[src/rtl/bus_arbiter_n_if.sv]
// Bus bundle for the N-master arbiter: master-side request/grant/data and single-slave transfer signals.
// The arbiter connects through the master modport; the environment drives it through the slave modport.
interface bus_arbiter_n_if #(
  parameter int NM = 4,
  parameter int AW = 48,
  parameter int DW = 16
);
  logic [NM-1:0]    request;
  logic [NM-1:0]    itsyours;
  logic [NM*AW-1:0] QmAddr;
  logic [NM*DW-1:0] mdout;
  logic [DW-1:0]    Mdin;
  logic [NM-1:0]    Xend_mstr;
  logic             bus_err;
  logic [AW-1:0]    Adr;
  logic [DW-1:0]    dataIn;
  logic             select_slave;
  logic [DW-1:0]    dbus_out;
  logic             Xend;

  modport master (
    input  request, QmAddr, mdout, dbus_out, Xend,
    output itsyours, Mdin, Xend_mstr, bus_err, Adr, dataIn, select_slave
  );

  modport slave (
    output request, QmAddr, mdout, dbus_out, Xend,
    input  itsyours, Mdin, Xend_mstr, bus_err, Adr, dataIn, select_slave
  );
endinterface

[src/rtl/bus_arbiter_n.sv]
// N-master single-slave bus arbiter: round-robin or fixed-priority grant, one transfer at a time,
// with a slave-completion timeout. Every output comes straight from a register.
module bus_arbiter_n #(
  parameter int NM  = 4,
  parameter int AW  = 48,
  parameter int DW  = 16,
  parameter int RR  = 1,
  parameter int TMO = 255
) (
  input logic             Qclock,
  input logic             BusReset,
  bus_arbiter_n_if.master bus
);
  localparam int IW = $clog2(NM);
  localparam int CW = $clog2(TMO + 1);
  localparam logic [IW-1:0] LAST_RST = IW'(NM - 1);
  localparam logic [CW-1:0] CNT_LAST = CW'(TMO - 1);

  typedef enum logic [1:0] {IDLE, GRANT, XFER} state_t;

  state_t        state_q, state_d;
  logic [IW-1:0] w_q, w_d;
  logic [IW-1:0] last_q, last_d;
  logic [NM-1:0] gnt_q, gnt_d;
  logic [NM-1:0] xm_q, xm_d;
  logic          sel_q, sel_d;
  logic          err_q, err_d;
  logic [AW-1:0] adr_q, adr_d;
  logic [DW-1:0] din_q, din_d;
  logic [DW-1:0] mdin_q, mdin_d;
  logic [CW-1:0] cnt_q, cnt_d;
  logic [IW-1:0] win;

  // Round-robin scans upward from the master after the last winner; fixed priority scans from 0.
  function automatic logic [IW-1:0] pick(input logic [NM-1:0] req, input logic [IW-1:0] last);
    logic [IW-1:0] res;
    logic          found;
    int            idx;
    res   = '0;
    found = 1'b0;
    for (int k = 0; k < NM; k++) begin
      if (RR != 0) idx = (int'(last) + 1 + k) % NM;
      else         idx = k;
      if (!found && req[idx]) begin
        res   = IW'(idx);
        found = 1'b1;
      end
    end
    return res;
  endfunction

  always_comb win = pick(bus.request, last_q);

  always_comb begin
    state_d = state_q;
    w_d     = w_q;
    last_d  = last_q;
    gnt_d   = gnt_q;
    xm_d    = '0;
    err_d   = 1'b0;
    sel_d   = sel_q;
    adr_d   = adr_q;
    din_d   = din_q;
    mdin_d  = mdin_q;
    cnt_d   = cnt_q;
    unique case (state_q)
      IDLE: begin
        if (|bus.request) begin
          w_d     = win;
          last_d  = win;
          gnt_d   = NM'(1) << win;
          state_d = GRANT;
        end
      end
      GRANT: begin
        adr_d   = bus.QmAddr[int'(w_q)*AW +: AW];
        din_d   = bus.mdout[int'(w_q)*DW +: DW];
        sel_d   = 1'b1;
        cnt_d   = '0;
        state_d = XFER;
      end
      XFER: begin
        if (bus.Xend) begin
          mdin_d    = bus.dbus_out;
          xm_d[w_q] = 1'b1;
          gnt_d     = '0;
          sel_d     = 1'b0;
          state_d   = IDLE;
        end else begin
          // Counter stops at TMO on the timeout edge, so it never wraps.
          cnt_d = cnt_q + CW'(1);
          if (cnt_q == CNT_LAST) begin
            xm_d[w_q] = 1'b1;
            err_d     = 1'b1;
            gnt_d     = '0;
            sel_d     = 1'b0;
            state_d   = IDLE;
          end
        end
      end
      default: state_d = IDLE;
    endcase
  end

  always_ff @(posedge Qclock or negedge BusReset) begin
    if (!BusReset) begin
      state_q <= IDLE;
      w_q     <= '0;
      last_q  <= LAST_RST;
      gnt_q   <= '0;
      xm_q    <= '0;
      err_q   <= 1'b0;
      sel_q   <= 1'b0;
      adr_q   <= '0;
      din_q   <= '0;
      mdin_q  <= '0;
      cnt_q   <= '0;
    end else begin
      state_q <= state_d;
      w_q     <= w_d;
      last_q  <= last_d;
      gnt_q   <= gnt_d;
      xm_q    <= xm_d;
      err_q   <= err_d;
      sel_q   <= sel_d;
      adr_q   <= adr_d;
      din_q   <= din_d;
      mdin_q  <= mdin_d;
      cnt_q   <= cnt_d;
    end
  end

  assign bus.itsyours     = gnt_q;
  assign bus.Xend_mstr    = xm_q;
  assign bus.bus_err      = err_q;
  assign bus.select_slave = sel_q;
  assign bus.Adr          = adr_q;
  assign bus.dataIn       = din_q;
  assign bus.Mdin         = mdin_q;
endmodule

[src/flat_wrapper.sv]
// flat-port wrapper written by rule: the top's interface ports become plain ports
module bus_arbiter_n_flat 
#(
  parameter int NM  = 4,
  parameter int AW  = 48,
  parameter int DW  = 16,
  parameter int RR  = 1,
  parameter int TMO = 255
)
  (Qclock, BusReset, bus_request, bus_QmAddr, bus_mdout, bus_dbus_out, bus_Xend, bus_itsyours, bus_Mdin, bus_Xend_mstr, bus_bus_err, bus_Adr, bus_dataIn, bus_select_slave);
  bus_arbiter_n_if #(.NM(NM), .AW(AW), .DW(DW)) bus_i ();
  input logic Qclock;
  input logic BusReset;
  input wire logic [$bits(bus_i.request)-1:0] bus_request;
  input wire logic [$bits(bus_i.QmAddr)-1:0] bus_QmAddr;
  input wire logic [$bits(bus_i.mdout)-1:0] bus_mdout;
  input wire logic [$bits(bus_i.dbus_out)-1:0] bus_dbus_out;
  input wire logic [$bits(bus_i.Xend)-1:0] bus_Xend;
  output wire logic [$bits(bus_i.itsyours)-1:0] bus_itsyours;
  output wire logic [$bits(bus_i.Mdin)-1:0] bus_Mdin;
  output wire logic [$bits(bus_i.Xend_mstr)-1:0] bus_Xend_mstr;
  output wire logic [$bits(bus_i.bus_err)-1:0] bus_bus_err;
  output wire logic [$bits(bus_i.Adr)-1:0] bus_Adr;
  output wire logic [$bits(bus_i.dataIn)-1:0] bus_dataIn;
  output wire logic [$bits(bus_i.select_slave)-1:0] bus_select_slave;
  assign bus_i.request = bus_request;
  assign bus_i.QmAddr = bus_QmAddr;
  assign bus_i.mdout = bus_mdout;
  assign bus_i.dbus_out = bus_dbus_out;
  assign bus_i.Xend = bus_Xend;
  assign bus_itsyours = bus_i.itsyours;
  assign bus_Mdin = bus_i.Mdin;
  assign bus_Xend_mstr = bus_i.Xend_mstr;
  assign bus_bus_err = bus_i.bus_err;
  assign bus_Adr = bus_i.Adr;
  assign bus_dataIn = bus_i.dataIn;
  assign bus_select_slave = bus_i.select_slave;
  bus_arbiter_n #(.NM(NM), .AW(AW), .DW(DW), .RR(RR), .TMO(TMO)) u_core (.Qclock(Qclock), .BusReset(BusReset), .bus(bus_i));
endmodule
[config.mk]
export PLATFORM = ihp-sg13g2
export DESIGN_NAME = bus_arbiter_n_flat
export DESIGN_NICKNAME = d
export VERILOG_FILES = /design/src/rtl/bus_arbiter_n_if.sv /design/src/rtl/bus_arbiter_n.sv /design/src/flat_wrapper.sv
export SDC_FILE = /design/constraint.sdc
export NUM_CORES = 1
export LEC_CHECK = 0
export BUFFER_PORTS_ARGS = -buffer_cell sg13g2_buf_2
export CORE_UTILIZATION = 41
export CTS_CLUSTER_SIZE = 5
export DETAILED_ROUTE_END_ITERATION = 6
export PLACE_DENSITY = 0.75
export SYNTH_ARGS = -nofsm -noshare
export SYNTH_HDL_FRONTEND = slang
export SYNTH_SLANG_ARGS = --single-unit
[constraint.sdc]
create_clock -name Qclock -period 1.19 [get_ports Qclock]
set_input_delay 0.119 -clock Qclock [delete_from_list [all_inputs] [get_ports Qclock]]
set_output_delay 0.119 -clock Qclock [all_outputs]
set_load 0.05 [all_outputs]
## Yosys cells after proc, flatten, opt, wreduce, memory -nomap -nowiden

Index checks and enable logic that the tools add are counted.

- Reductions and logical operators: 21
- Eq/ne operators: 6
- $add $sub $neg: 5
- Muxes and demuxes: 40
- $lt $le $gt $ge: 6
- Bitwise operators: 4
- Shift operators: 3
- Multiply operators: 1

Operators by type and width:

| cell | number |
|---|---|
| $shiftx 192x32->48 | 1 |
| $add 32x3->32 const B | 2 |
| $shiftx 64x7->16 | 1 |
| $add 32x2->32 const B | 1 |
| $mux 4 | 6 |
| $mux 1 | 17 |
| $lt 3x4->1 const B | 4 |
| $pmux 8 s2 | 1 |
| $mux 2 | 7 |
| $reduce_and 2->1 | 5 |
| $add 8x1->8 const B | 1 |
| $bmux 1 s2 | 4 |
| $eq 8x8->1 const B | 1 |
| $mux 8 | 1 |
| $pmux 4 s2 | 1 |
| $reduce_or 2->1 | 4 |
| $pmux 2 s3 | 1 |
| $logic_and 1x1->1 | 4 |
| $mul 2x2->4 const B | 1 |
| $reduce_bool 2->1 | 2 |
| $reduce_or 4->1 | 1 |
| $shl 1x2->4 const A | 1 |
| $add 2x1->3 const B | 1 |
| $and 1x1->1 | 3 |
| other kinds (13) | 15 |

- Input port bits: 279
- Word-level logic and storage cells: 97
- Output and inout bits: 90
- Flip-flop bits (word level): 104

## Longest topological paths before layout

Gate-level depths: netlist of run 1.

- Depth in word-level cells: 19
- Mapped depth: 7
- Depth with buffers taken out: 5

## Worst setup path after synthesis of run 1

No wires, ideal clock.

- Kind: reg2reg
- From: register u_core.state_q[1]
- To: register u_core.cnt_q[6]
- Path slack: 131 ps
- Setup time: 121 ps
- Period minus slack after synthesis: 1059 ps
- Stages on the path, launching flop included: 8
- Arrival time: 938 ps
- Required time: 1069 ps
- Path buffers: 2
- Path through: dfrbpq_1 > buf_16 > nor2b_2 > and4_1 > buf_8 > nand4_1 > xor2_1 > nor2_2

- Word-level cells in the longest chain between the ends: 3
- Elaborated cells between the ends (all ways): 6
- Classes of those cells: 3 x eq/ne; 1 x mux; 2 x reduce/logical

Ends and longest elaborated chain:

| what | RTL line | source |
|---|---|---|
| from (decl) | bus_arbiter_n.sv:21 | `state_t state_q, state_d;` |
| from (signal assigned) | bus_arbiter_n.sv:119 | `state_q <= state_d;` |
| $eq 2x2->1 or $eq 2x1->1 (tied branches) | bus_arbiter_n.sv:66 | `unique case (state_q)` |
| $ne 2x2->1 (no source line) or $reduce_bool 2->1 (tied branches) | - |  |
| $reduce_and 2->1 (no source line) | - |  |
| to (signal assigned) | bus_arbiter_n.sv:129 | `cnt_q <= cnt_d;` |
| to (decl) | bus_arbiter_n.sv:31 | `logic [CW-1:0] cnt_q, cnt_d;` |

Parallel ways exist; a longest one is shown, timed or not.
A chain may end at the register's enable or synchronous reset.

## Worst setup path in the final report of run 1

- From: register u_core.cnt_q[3]
- To: register u_core.gnt_q[3], in the netlist u_core.bus.itsyours[3]

- Word-level cells in the longest chain between the ends: 3

Ends and longest elaborated chain:

| what | RTL line | source |
|---|---|---|
| $eq 8x8->1 | bus_arbiter_n.sv:92 | `if (cnt_q == CNT_LAST) begin` |
| $ne 3x2->1 (no source line) | - |  |
| $reduce_and 3->1 (no source line) | - |  |
| to (signal assigned) | bus_arbiter_n.sv:122 | `gnt_q <= gnt_d;` |
| to (decl) | bus_arbiter_n.sv:24 | `logic [NM-1:0] gnt_q, gnt_d;` |

Every way passes these cells.

==> impl_metrics.json, run 1 <==
{
  "netlist_area_um2": 10200,
  "synth_nets": 650,
  "setup_tns_ns": 0,
  "area_growth_pct": 46.8,
  "core_area_um2": 24400,
  "yosysWarnings": 1,
  "grt_max_degree": 17,
  "skew_ns": 0.0188,
  "p_leak_nw": 731,
  "dpl.hpwl_um": 24200,
  "cp-end-kind": "flip-flop",
  "vias_per_cell": 5.75,
  "synth-seq-area-share": 0.499,
  "timing.rr.start": "u_core.cnt_q[3]$_DFFE_PN0P_",
  "antenna_found_initial": 0,
  "die_x_um": 193,
  "port_buffers": 368,
  "grt_pass1_vias": 5393,
  "syn_avg_cell_area_um2": 27.5,
  "clk_path_buf_depth": 2,
  "path_clk_slew_ns": 0.03,
  "drc_errors": 0,
  "place_congestion": 0.638,
  "period_minus_slack_ns": 1.11,
  "yosysUniqueCellTypes": 33,
  "h-tree-depth": 4,
  "reg2reg_setup_slack_ns": 0.08,
  "powerDensity_nw_per_um2": 1350,
  "fmax_mhz": 897,
  "cts_tree": "built",
  "grtUsageTotal": 0.0995,
  "cp.arrival_ns": 1.29,
  "ant_nets": 0,
  "cts_buffers": 17,
  "drv_fanout": 1,
  "drtPass1Iterations": 4,
  "hold_viol_final": 0,
  "hold_depth": 2,
  "setup_viol": 0,
  "max-slew-margin-rel": 0.893,
  "initial_core_util": 0.418,
  "die_h_um": 193,
  "setup_slack_ns": 0.0756,
  "holdPathEnd": "u_core.bus.Mdin[1]$_DFFE_PN0P_",
  "drive_above_1_share": 0.527,
  "crit_type": "flip-flop to flip-flop",
  "rows": 41,
  "crit_fanout": 5,
  "slew_viol_final": 0,
  "pin_count": 369,
  "grt_pass1_wl_um": 41000,
  "clock-root-buffer": "buf_8",
  "worst_slew_pin_slew_ns": 0.269,
  "hold_path_startpoint": "bus_dbus_out[1]",
  "hold_class": "input pin to flip-flop",
  "cts_sinks": 104,
  "post-place-ws_ns": 0.0624,
  "r2r_cells": 5,
  "routed_wl_um": 28700,
  "fillers": 1153,
  "diodes": 0,
  "postSynthCellCount": 371,
  "die_area_um2": 37200,
  "synth_seq_cells": 104,
  "max-cap-violations": 0,
  "rsz0062_at_grt": "false",
  "timing.rr.end": "u_core.bus.itsyours[3]$_DFFE_PN0P_",
  "hold_slack_ns": 0.0245,
  "wl_per_cell_um": 35.3,
  "violations": "max-fanout violations",
  "clk_latency_ns": 0.31,
  "crit_required_ns": 1.37,
  "nWellTaps": 0,
  "vias": 4665,
  "outcome": "finished with violations",
  "finalCritPeriodShare": 0.936,
  "drt_iter0_drc": 168,
  "overflow": 0,
  "worstSetupStartpointType": "flip-flop",
  "ir_worst_vdd_mv": 10.6,
  "nets": 1085
}
==> how the worst max path moves through the flow <==
stage | start | to | slack (ns) | cells past startpoint
finish | u_core.cnt_q[3]$_DFFE_PN0P_ | u_core.bus.itsyours[3]$_DFFE_PN0P_ | 0.08 | 5
global route | u_core.state_q[1]$_DFFE_PN0P_ | u_core.cnt_q[6]$_DFFE_PN0P_ | 0.004 | 5
CTS | u_core.w_q[1]$_DFFE_PN0P_ | u_core.bus.Adr[22]$_DFFE_PN0P_ | 0.06 | 4
detailed placement | u_core.w_q[1]$_DFFE_PN0P_ | u_core.bus.Adr[22]$_DFFE_PN0P_ | 0.06 | 4
global placement | u_core.w_q[1]$_DFFE_PN0P_ | u_core.bus.Adr[26]$_DFFE_PN0P_ | 0.11 | 4
floorplan | u_core.state_q[1]$_DFFE_PN0P_ | u_core.cnt_q[6]$_DFFE_PN0P_ | 0.13 | 7
==> stage by stage <==
step | util | instance area [um^2] | cells | total power [mW]
CTS | 0.611 | 14900 | 808 | 20.4
global route | 0.614 | 15000 | 812 | 21.1
detailed placement | 0.571 | 13900 | 771 | 17.2
global placement | 0.571 | 13900 | 771 | 17.1
floorplan | - | 10200 | 371 | 14.5
finish | 0.614 | 15000 | 812 | 20.2
==> cell usage after synthesis <==
| cell | count | area share |
|---|---|---|
| or4_1 | 1 | 0.0014 |
| xor2_1 | 3 | 0.0043 |
| a21oi_2 | 1 | 0.0014 |
| nor3_1 | 4 | 0.0036 |
| buf_8 | 2 | 0.0046 |
| xnor2_1 | 1 | 0.0014 |
| nand2_2 | 1 | 0.0011 |
| and2_1 | 1 | 0.00089 |
| buf_2 | 13 | 0.012 |
| buf_16 | 1 | 0.0044 |
| a21oi_1 | 7 | 0.0062 |
| dfrbpq_1 | 104 | 0.50 |
| nor2b_2 | 2 | 0.0025 |
| nor2_2 | 3 | 0.0032 |
| nand2_1 | 14 | 0.010 |
| mux2_1 | 82 | 0.15 |
| nand3b_1 | 2 | 0.0025 |
| nor4_1 | 2 | 0.0021 |
| a21o_1 | 5 | 0.0062 |
| nor2b_1 | 4 | 0.0036 |
| mux4_1 | 64 | 0.24 |
| buf_1 | 11 | 0.0078 |
| nand2b_1 | 4 | 0.0036 |
| or3_1 | 1 | 0.0012 |
| buf_4 | 3 | 0.0043 |
| nand4_1 | 2 | 0.0021 |
| a22oi_1 | 1 | 0.0011 |
| inv_1 | 7 | 0.0037 |
| and4_1 | 1 | 0.0014 |
| or2_1 | 1 | 0.00089 |
| nor2_1 | 10 | 0.0071 |
| nand3_1 | 5 | 0.0044 |
| o21ai_1 | 8 | 0.0071 |
==> cell type report <==
class / instances / area, um^2 / area share
clock buffer: 17 / 749 / 0.0500
clock inverter: 8 / 43.5 / 0.00291
inverter: 7 / 38.1 / 0.00254
multi-input combinational: 230 / 4740 / 0.316
sequential: 104 / 5090 / 0.340
timing repair buffer: 446 / 4310 / 0.288
==> logic make-up after synthesis <==
kind of cell / Yosys count / synth area share
flip-flops: 104 / 0.499
multiplexers: 146 / 0.385
AO/OA/AOI/OAI: 22 / 0.0220
buffers and inverters: 37 / 0.0365
AND/OR/NAND/NOR: 58 / 0.0516
XOR/XNOR: 4 / 0.00569
==> state kept, by name, summed over array words and instances, names as in the netlist <==
name / count
u_core.bus.Adr: 48
u_core.bus.Mdin: 16
u_core.bus.Xend_mstr: 4
u_core.bus.bus_err: 1
u_core.bus.dataIn: 16
u_core.bus.itsyours: 4
u_core.bus.select_slave: 1
u_core.cnt_q: 8
u_core.last_q: 2
u_core.state_q: 2
u_core.w_q: 2
==> layer usage <==
metal   GRT usage  up-vias  wire length [um]
Metal5          0        -                 0
Metal2      0.240     2153             15000
Metal4    0.00216        0               375
Metal3      0.163       65             13300
Metal1          -     2447                 -
==> critical path: stages, from the launching register on <==
cell	delay [ns]
dfrbpq_1	0.23
nand4_1	0.19
nor4_1	0.18
o21ai_1	0.17
and2_1	0.12
a21o_1	0.11
==> where the power goes <==
| group | total [mW] | internal [mW] | switching [mW] |
|---|---|---|---|
| clock network | 3.07 | 2.03 | 1.04 |
| logic | 9.60 | 4.76 | 4.85 |
| registers | 7.56 | 6.98 | 0.584 |
==> cell usage in the layout, fill, tap and decap left out, types with 3 or more instances in the layout <==
master           n
nor2_2           3
dfrbpq_1       104
nor3_1           4
a21oi_1          7
nand2b_1         4
nor2_1          10
nand2_1         14
buf_4            9
buf_2          383
dlygate4sd3_1   15
buf_16          16
a21o_1           5
mux2_1          82
buf_8           12
nor2b_1          4
mux4_1          64
inv_1           15
o21ai_1          8
buf_1           28
xor2_1           3
nand3_1          5
==> timing repair <==
action | 4_1_cts | 5_1_grt
hold buffers | 12 | 3
endpoints found under the setup margin | 0 | 2
setup buffers | 0 | 1
hold endpoints to repair | 12 | 3
resized for setup | 0 | 1
Note: power is estimated with default switching activity, not from simulation.
==> run 2: changes to the inputs <==
--- a/config.mk
+++ b/config.mk
@@ -6,10 +6,12 @@
 export NUM_CORES = 1
 export LEC_CHECK = 0
 export BUFFER_PORTS_ARGS = -buffer_cell sg13g2_buf_2
-export CORE_UTILIZATION = 41
+export CELL_PAD_IN_SITES_DETAIL_PLACEMENT = 0
+export CELL_PAD_IN_SITES_GLOBAL_PLACEMENT = 1
+export CORE_UTILIZATION = 36
 export CTS_CLUSTER_SIZE = 5
 export DETAILED_ROUTE_END_ITERATION = 6
-export PLACE_DENSITY = 0.75
+export PLACE_DENSITY = 0.82
 export SYNTH_ARGS = -nofsm -noshare
 export SYNTH_HDL_FRONTEND = slang
 export SYNTH_SLANG_ARGS = --single-unit
==> run 2 against run 1 <==
Net effect: the flow still finishes with violations (max-fanout violations); combinational power shrank 0.7%; power shrank 0.36%; die area grew 11%; sequential cell count is the same; worst hold slack lost 0.0034 ns; non-clock buffer count grew 2; global-route usage shrank 0.23 points.
==> impl_metrics.json, run 2 (synthesis gave the netlist of run 1 again) <==
{
  "drt_iter0_drc": 246,
  "initial_core_util": 0.365,
  "dpl.hpwl_um": 26100,
  "crit_chain": "nand4_1 -> buf_4 -> or4_1 -> a21oi_2 -> nand2_1 -> nor2_1",
  "power_mw": 20.2,
  "crit_type": "flip-flop to flip-flop",
  "nWellTaps": 0,
  "largest_reg_flops": 48,
  "diodes": 0,
  "cp.arrival_ns": 1.30,
  "hold_depth": 2,
  "worst_slew_pin_slew_ns": 0.261,
  "rows": 44,
  "max-slew-margin-rel": 0.896,
  "pin_count": 369,
  "cp_slowest_cell": "dfrbpq_1",
  "r2r_cells": 6,
  "cts_sinks": 104,
  "cp-end-kind": "flip-flop",
  "mostFrequentLayoutCell": "buf_2",
  "ant_nets": 0,
  "drc_errors": 0,
  "die_x_um": 203,
  "antenna_found_initial": 0,
  "finalCritPeriodShare": 0.946,
  "hold_viol_final": 0,
  "path_clk_slew_ns": 0.03,
  "period_minus_slack_ns": 1.13,
  "cp.depth": 6,
  "hold_path_startpoint": "bus_dbus_out[0]",
  "h-tree-depth": 4,
  "hold_class": "input pin to flip-flop",
  "cts_tree": "built",
  "drive_above_1_share": 0.521,
  "cts_buffers": 17,
  "timing.rr.end": "u_core.bus.Xend_mstr[0]$_DFF_PN0_",
  "port_buffers": 368,
  "timing.rr.start": "u_core.cnt_q[3]$_DFFE_PN0P_",
  "clock-root-buffer": "buf_8",
  "die_area_um2": 41300,
  "worstSetupStartpointType": "flip-flop",
  "max_stage_delay_ns": 0.24,
  "grtUsageTotal": 0.0971,
  "vias_per_cell": 6.04,
  "skew_ns": 0.00477,
  "max-cap-violations": 0,
  "crit_fanout": 5,
  "setup_viol": 0,
  "p_leak_nw": 945,
  "drtPass1Iterations": 4,
  "grt_pass1_wl_um": 43700,
  "core_area_um2": 27900,
  "violations": "max-fanout violations",
  "crit_required_ns": 1.37,
  "routed_wl_um": 30700,
  "critical-path-top-delay-family": "simple AND/OR/NAND/NOR gates",
  "drv_fanout": 1,
  "die_h_um": 203,
  "slew_viol_final": 0,
  "holdPathEnd": "u_core.bus.Mdin[0]$_DFFE_PN0P_",
  "grt_max_degree": 17,
  "vias": 4917,
  "hold_slack_ns": 0.0211,
  "area_growth_pct": 46.2,
  "reg2reg_setup_slack_ns": 0.06,
  "place_congestion": 0.630,
  "clk_latency_ns": 0.30,
  "powerDensity_nw_per_um2": 1350,
  "overflow": 0,
  "worst-path-buf-inv": 1,
  "post-route-util": 0.534,
  "clk_path_buf_depth": 2,
  "wl_per_cell_um": 37.8,
  "fmax_mhz": 888,
  "nets": 1087,
  "grt_pass1_vias": 5357,
  "ir_worst_vdd_mv": 9.50,
  "mostFrequentLayoutCells": "buf_2, dfrbpq_1, mux2_1",
  "outcome": "finished with violations"
}
## run 2: changes by cell type in the layout (fill, tap and decap cells not counted), sizes merged
cell	change
buf	+1
dlygate4sd3	+1
## run 2: layout make-up
class | count | area (um^2)
flip-flops and latches | 104 | 5090
clock inverters | 8 | 43.5
clock buffers | 17 | 749
inverters | 7 | 38.1
fillers | 1476 | 13000
multi-input cells | 230 | 4740
repair buffers | 448 | 4250
## run 2: how the worst max path moves through the flow
stage	slack, ns	to	from
after CTS	0.004	u_core.bus.Xend_mstr[0]$_DFF_PN0_	u_core.cnt_q[3]$_DFFE_PN0P_
final	0.06	u_core.bus.Xend_mstr[0]$_DFF_PN0_	u_core.cnt_q[3]$_DFFE_PN0P_
after global placement	0.13	u_core.bus.Adr[12]$_DFFE_PN0P_	u_core.state_q[0]$_DFFE_PN0P_
after global routing	-0.003	u_core.bus.Xend_mstr[0]$_DFF_PN0_	u_core.cnt_q[4]$_DFFE_PN0P_
after detailed placement	-0.04	u_core.bus.Adr[16]$_DFFE_PN0P_	u_core.state_q[0]$_DFFE_PN0P_
after floorplan	0.13	u_core.cnt_q[6]$_DFFE_PN0P_	u_core.state_q[1]$_DFFE_PN0P_
## run 2: per-stage QoR
| step | setup slack, ns | instances | area, um^2 | TNS (ns) |
|---|---|---|---|---|
| after CTS | 0.00382 | 812 | 14900 | 0 |
| after floorplan | 0.131 | 371 | 10200 | 0 |
| after global routing | -0.00263 | 814 | 14900 | -0.00263 |
| after global placement | 0.132 | 769 | 13800 | 0 |
| final | 0.0637 | 814 | 14900 | 0 |
| after detailed placement | -0.0356 | 772 | 13800 | -0.237 |
## run 2: report_power, final
part	switching, mW	internal, mW
combinational	4.93	4.60
sequential	0.585	6.98
clock	1.03	2.03
## run 2: repair_timing
action	in CTS	in global routing
setup buffers	0	1
hold buffers	15	1
pin swaps	0	1
hold endpoints to repair	15	1
resized for setup	1	2
gates cloned	0	0
endpoints found under the setup margin	8	7
## run 2: metal layers
| metal | routed length (um) | track usage | vias to the layer above |
|---|---|---|---|
| Metal5 | 0 | 0 | - |
| Metal4 | 567 | 0.00151 | 0 |
| Metal3 | 13500 | 0.153 | 97 |
| Metal2 | 16600 | 0.244 | 2356 |
| Metal1 | - | - | 2464 |
==> run 3: changes to the inputs <==
--- a/config.mk
+++ b/config.mk
@@ -9,9 +9,10 @@
 export CELL_PAD_IN_SITES_DETAIL_PLACEMENT = 0
 export CELL_PAD_IN_SITES_GLOBAL_PLACEMENT = 1
 export CORE_UTILIZATION = 36
-export CTS_CLUSTER_SIZE = 5
+export CTS_CLUSTER_SIZE = 6
 export DETAILED_ROUTE_END_ITERATION = 6
 export PLACE_DENSITY = 0.82
+export RECOVER_POWER = 25
 export SYNTH_ARGS = -nofsm -noshare
 export SYNTH_HDL_FRONTEND = slang
 export SYNTH_SLANG_ARGS = --single-unit
==> run 3 against run 2 <==
Net effect: the flow still finishes with violations (max-fanout violations); global-route usage stayed put; fmax hardly changed; critical path depth stayed put; register-to-register slack hardly changed; via count hardly changed; utilization is 0.14 points lower; power hardly changed; sequential share of layout area is 0.092 points higher; final cell count stayed put; clock skew hardly changed; combinational power hardly changed; critical endpoint unchanged; largest power group unchanged.
==> impl_metrics.json, run 3 (synthesis gave the netlist of run 1 again) <==
{
  "critPathLaunch": "u_core.cnt_q[3]$_DFFE_PN0P_",
  "hold_slack_ns": 0.0214,
  "cp-end-kind": "flip-flop",
  "nWellTaps": 0,
  "powerDensity_nw_per_um2": 1350,
  "max-cap-violations": 0,
  "vias": 4918,
  "nets": 1087,
  "hold_viol_final": 0,
  "period_minus_slack_ns": 1.13,
  "final_cells": 814,
  "mostFrequentLayoutCells": "buf_2, dfrbpq_1, mux2_1",
  "fillers": 1483,
  "grt_pass1_wl_um": 43700,
  "r2r_cells": 6,
  "wl_metal2_um": 16500,
  "dpl.hpwl_um": 26100,
  "place_congestion": 0.630,
  "seq_area_um2": 5090,
  "vias_per_cell": 6.04,
  "die_area_um2": 41300,
  "multi_input_area_um2": 4740,
  "wl_metal3_um": 13500,
  "dp_cells": 772,
  "drv_fanout": 1,
  "p_leak_nw": 945,
  "timing.rr.end": "u_core.bus.Xend_mstr[0]$_DFF_PN0_",
  "initial_core_util": 0.365,
  "clock-root-buffer": "buf_8",
  "design_area_um2": 14900,
  "worst_slew_pin_slew_ns": 0.261,
  "hold_class": "input pin to flip-flop",
  "diodes": 0,
  "cts_buffers": 17,
  "clk_latency_ns": 0.30,
  "core_area_um2": 27900,
  "worstSetupStartpointType": "flip-flop",
  "ir_worst_vdd_mv": 9.50,
  "cp.arrival_ns": 1.30,
  "skew_ns": 0.00476,
  "h-tree-depth": 4,
  "wl_per_cell_um": 37.7,
  "cts_tree": "built",
  "worstSetupEndpoint": "u_core.bus.Xend_mstr[0]$_DFF_PN0_",
  "routed_wl_um": 30700,
  "crit_type": "flip-flop to flip-flop",
  "overflow": 0,
  "crit_fanout": 5,
  "mostFrequentLayoutCell": "buf_2",
  "pin_count": 369,
  "metal4WireLength_um": 691,
  "crit_required_ns": 1.36,
  "drive_above_1_share": 0.514,
  "outcome": "finished with violations",
  "rows": 44,
  "slew_viol_final": 0,
  "reg2reg_setup_slack_ns": 0.06,
  "dpl_cell_area_um2": 13800,
  "drtPass1Iterations": 4,
  "cts_sinks": 104,
  "clk_path_buf_depth": 2,
  "ant_nets": 0,
  "path_clk_slew_ns": 0.03,
  "die_h_um": 203,
  "fmax_mhz": 887,
  "largest_reg_flops": 48,
  "drc_errors": 0,
  "timing.rr.start": "u_core.cnt_q[3]$_DFFE_PN0P_",
  "port_buffers": 368,
  "hold_depth": 2,
  "grtUsageTotal": 0.0971,
  "max-slew-margin-rel": 0.896,
  "antenna_found_initial": 0,
  "grt_max_degree": 17,
  "drt_iter0_drc": 251,
  "post-route-util": 0.533,
  "die_x_um": 203,
  "area_growth_pct": 45.8,
  "finalCritPeriodShare": 0.947,
  "violations": "max-fanout violations",
  "grt_pass1_vias": 5357,
  "setup_viol": 0
}
-- run 3: cell types whose count changed in the layout (fill, tap and decap cells not counted) --
cell,change
buf_1,+6
buf_2,-4
buf_8,-2
-- run 3: worst min-delay path by stage --
stage / slack [ns] / startpoint / end
after floorplan: 0.18 / bus_Xend / u_core.bus.bus_err$_DFF_PN0_
after global placement: 0.28 / u_core.bus.itsyours[1]$_DFFE_PN0P_ / u_core.bus.itsyours[1]$_DFFE_PN0P_
after detailed placement: 0.30 / u_core.bus.itsyours[0]$_DFFE_PN0P_ / u_core.bus.itsyours[0]$_DFFE_PN0P_
after CTS: 0.001 / bus_dbus_out[9] / u_core.bus.Mdin[9]$_DFFE_PN0P_
after global routing: 0.007 / bus_dbus_out[0] / u_core.bus.Mdin[0]$_DFFE_PN0P_
final: 0.02 / bus_dbus_out[0] / u_core.bus.Mdin[0]$_DFFE_PN0P_
-- run 3: cell type report --
type / instances / area share
sequential: 104 / 0.342
multi-input combinational: 230 / 0.319
timing repair buffer: 448 / 0.283
clock buffer: 17 / 0.0504
clock inverter: 8 / 0.00293
inverter: 7 / 0.00256
-- run 3: worst max-delay path, stage by stage, from the launching register on --
cell and delay [ns]:
dfrbpq_1 0.24, nand4_1 0.12, buf_4 0.11, or4_1 0.22, a21oi_2 0.14, nand2_1 0.10
nor2_1 0.07
-- run 3: per-stage QoR --
stage	setup slack, ns	TNS [ns]	total power [mW]
after floorplan	0.131	0	14.5
after global placement	0.132	0	16.9
after detailed placement	-0.0356	-0.237	17.1
after CTS	0.00382	0	20.3
after global routing	-0.00263	-0.00263	20.9
final	0.0631	0	20.2
-- run 3: layer usage --
layer	share of wire	vias up	GRT usage
Metal1	-	2465	-
Metal3	0.44	105	0.153
Metal2	0.54	2348	0.244
Metal4	0.022	0	0.00151
Metal5	0	-	0
-- run 3: report_power, final --
group / internal (mW) / total (mW) / switching [mW]
registers: 6.98 / 7.56 / 0.584
clock network: 2.03 / 3.06 / 1.03
logic: 4.60 / 9.53 / 4.93
-- run 3: timing repair --
item,in CTS,in global routing
gates cloned,0,0
gates resized for setup,1,2
endpoints found under the hold margin,15,1
setup buffers,0,1
hold buffers,15,1
setup endpoints to repair,8,7
pin swaps,0,1
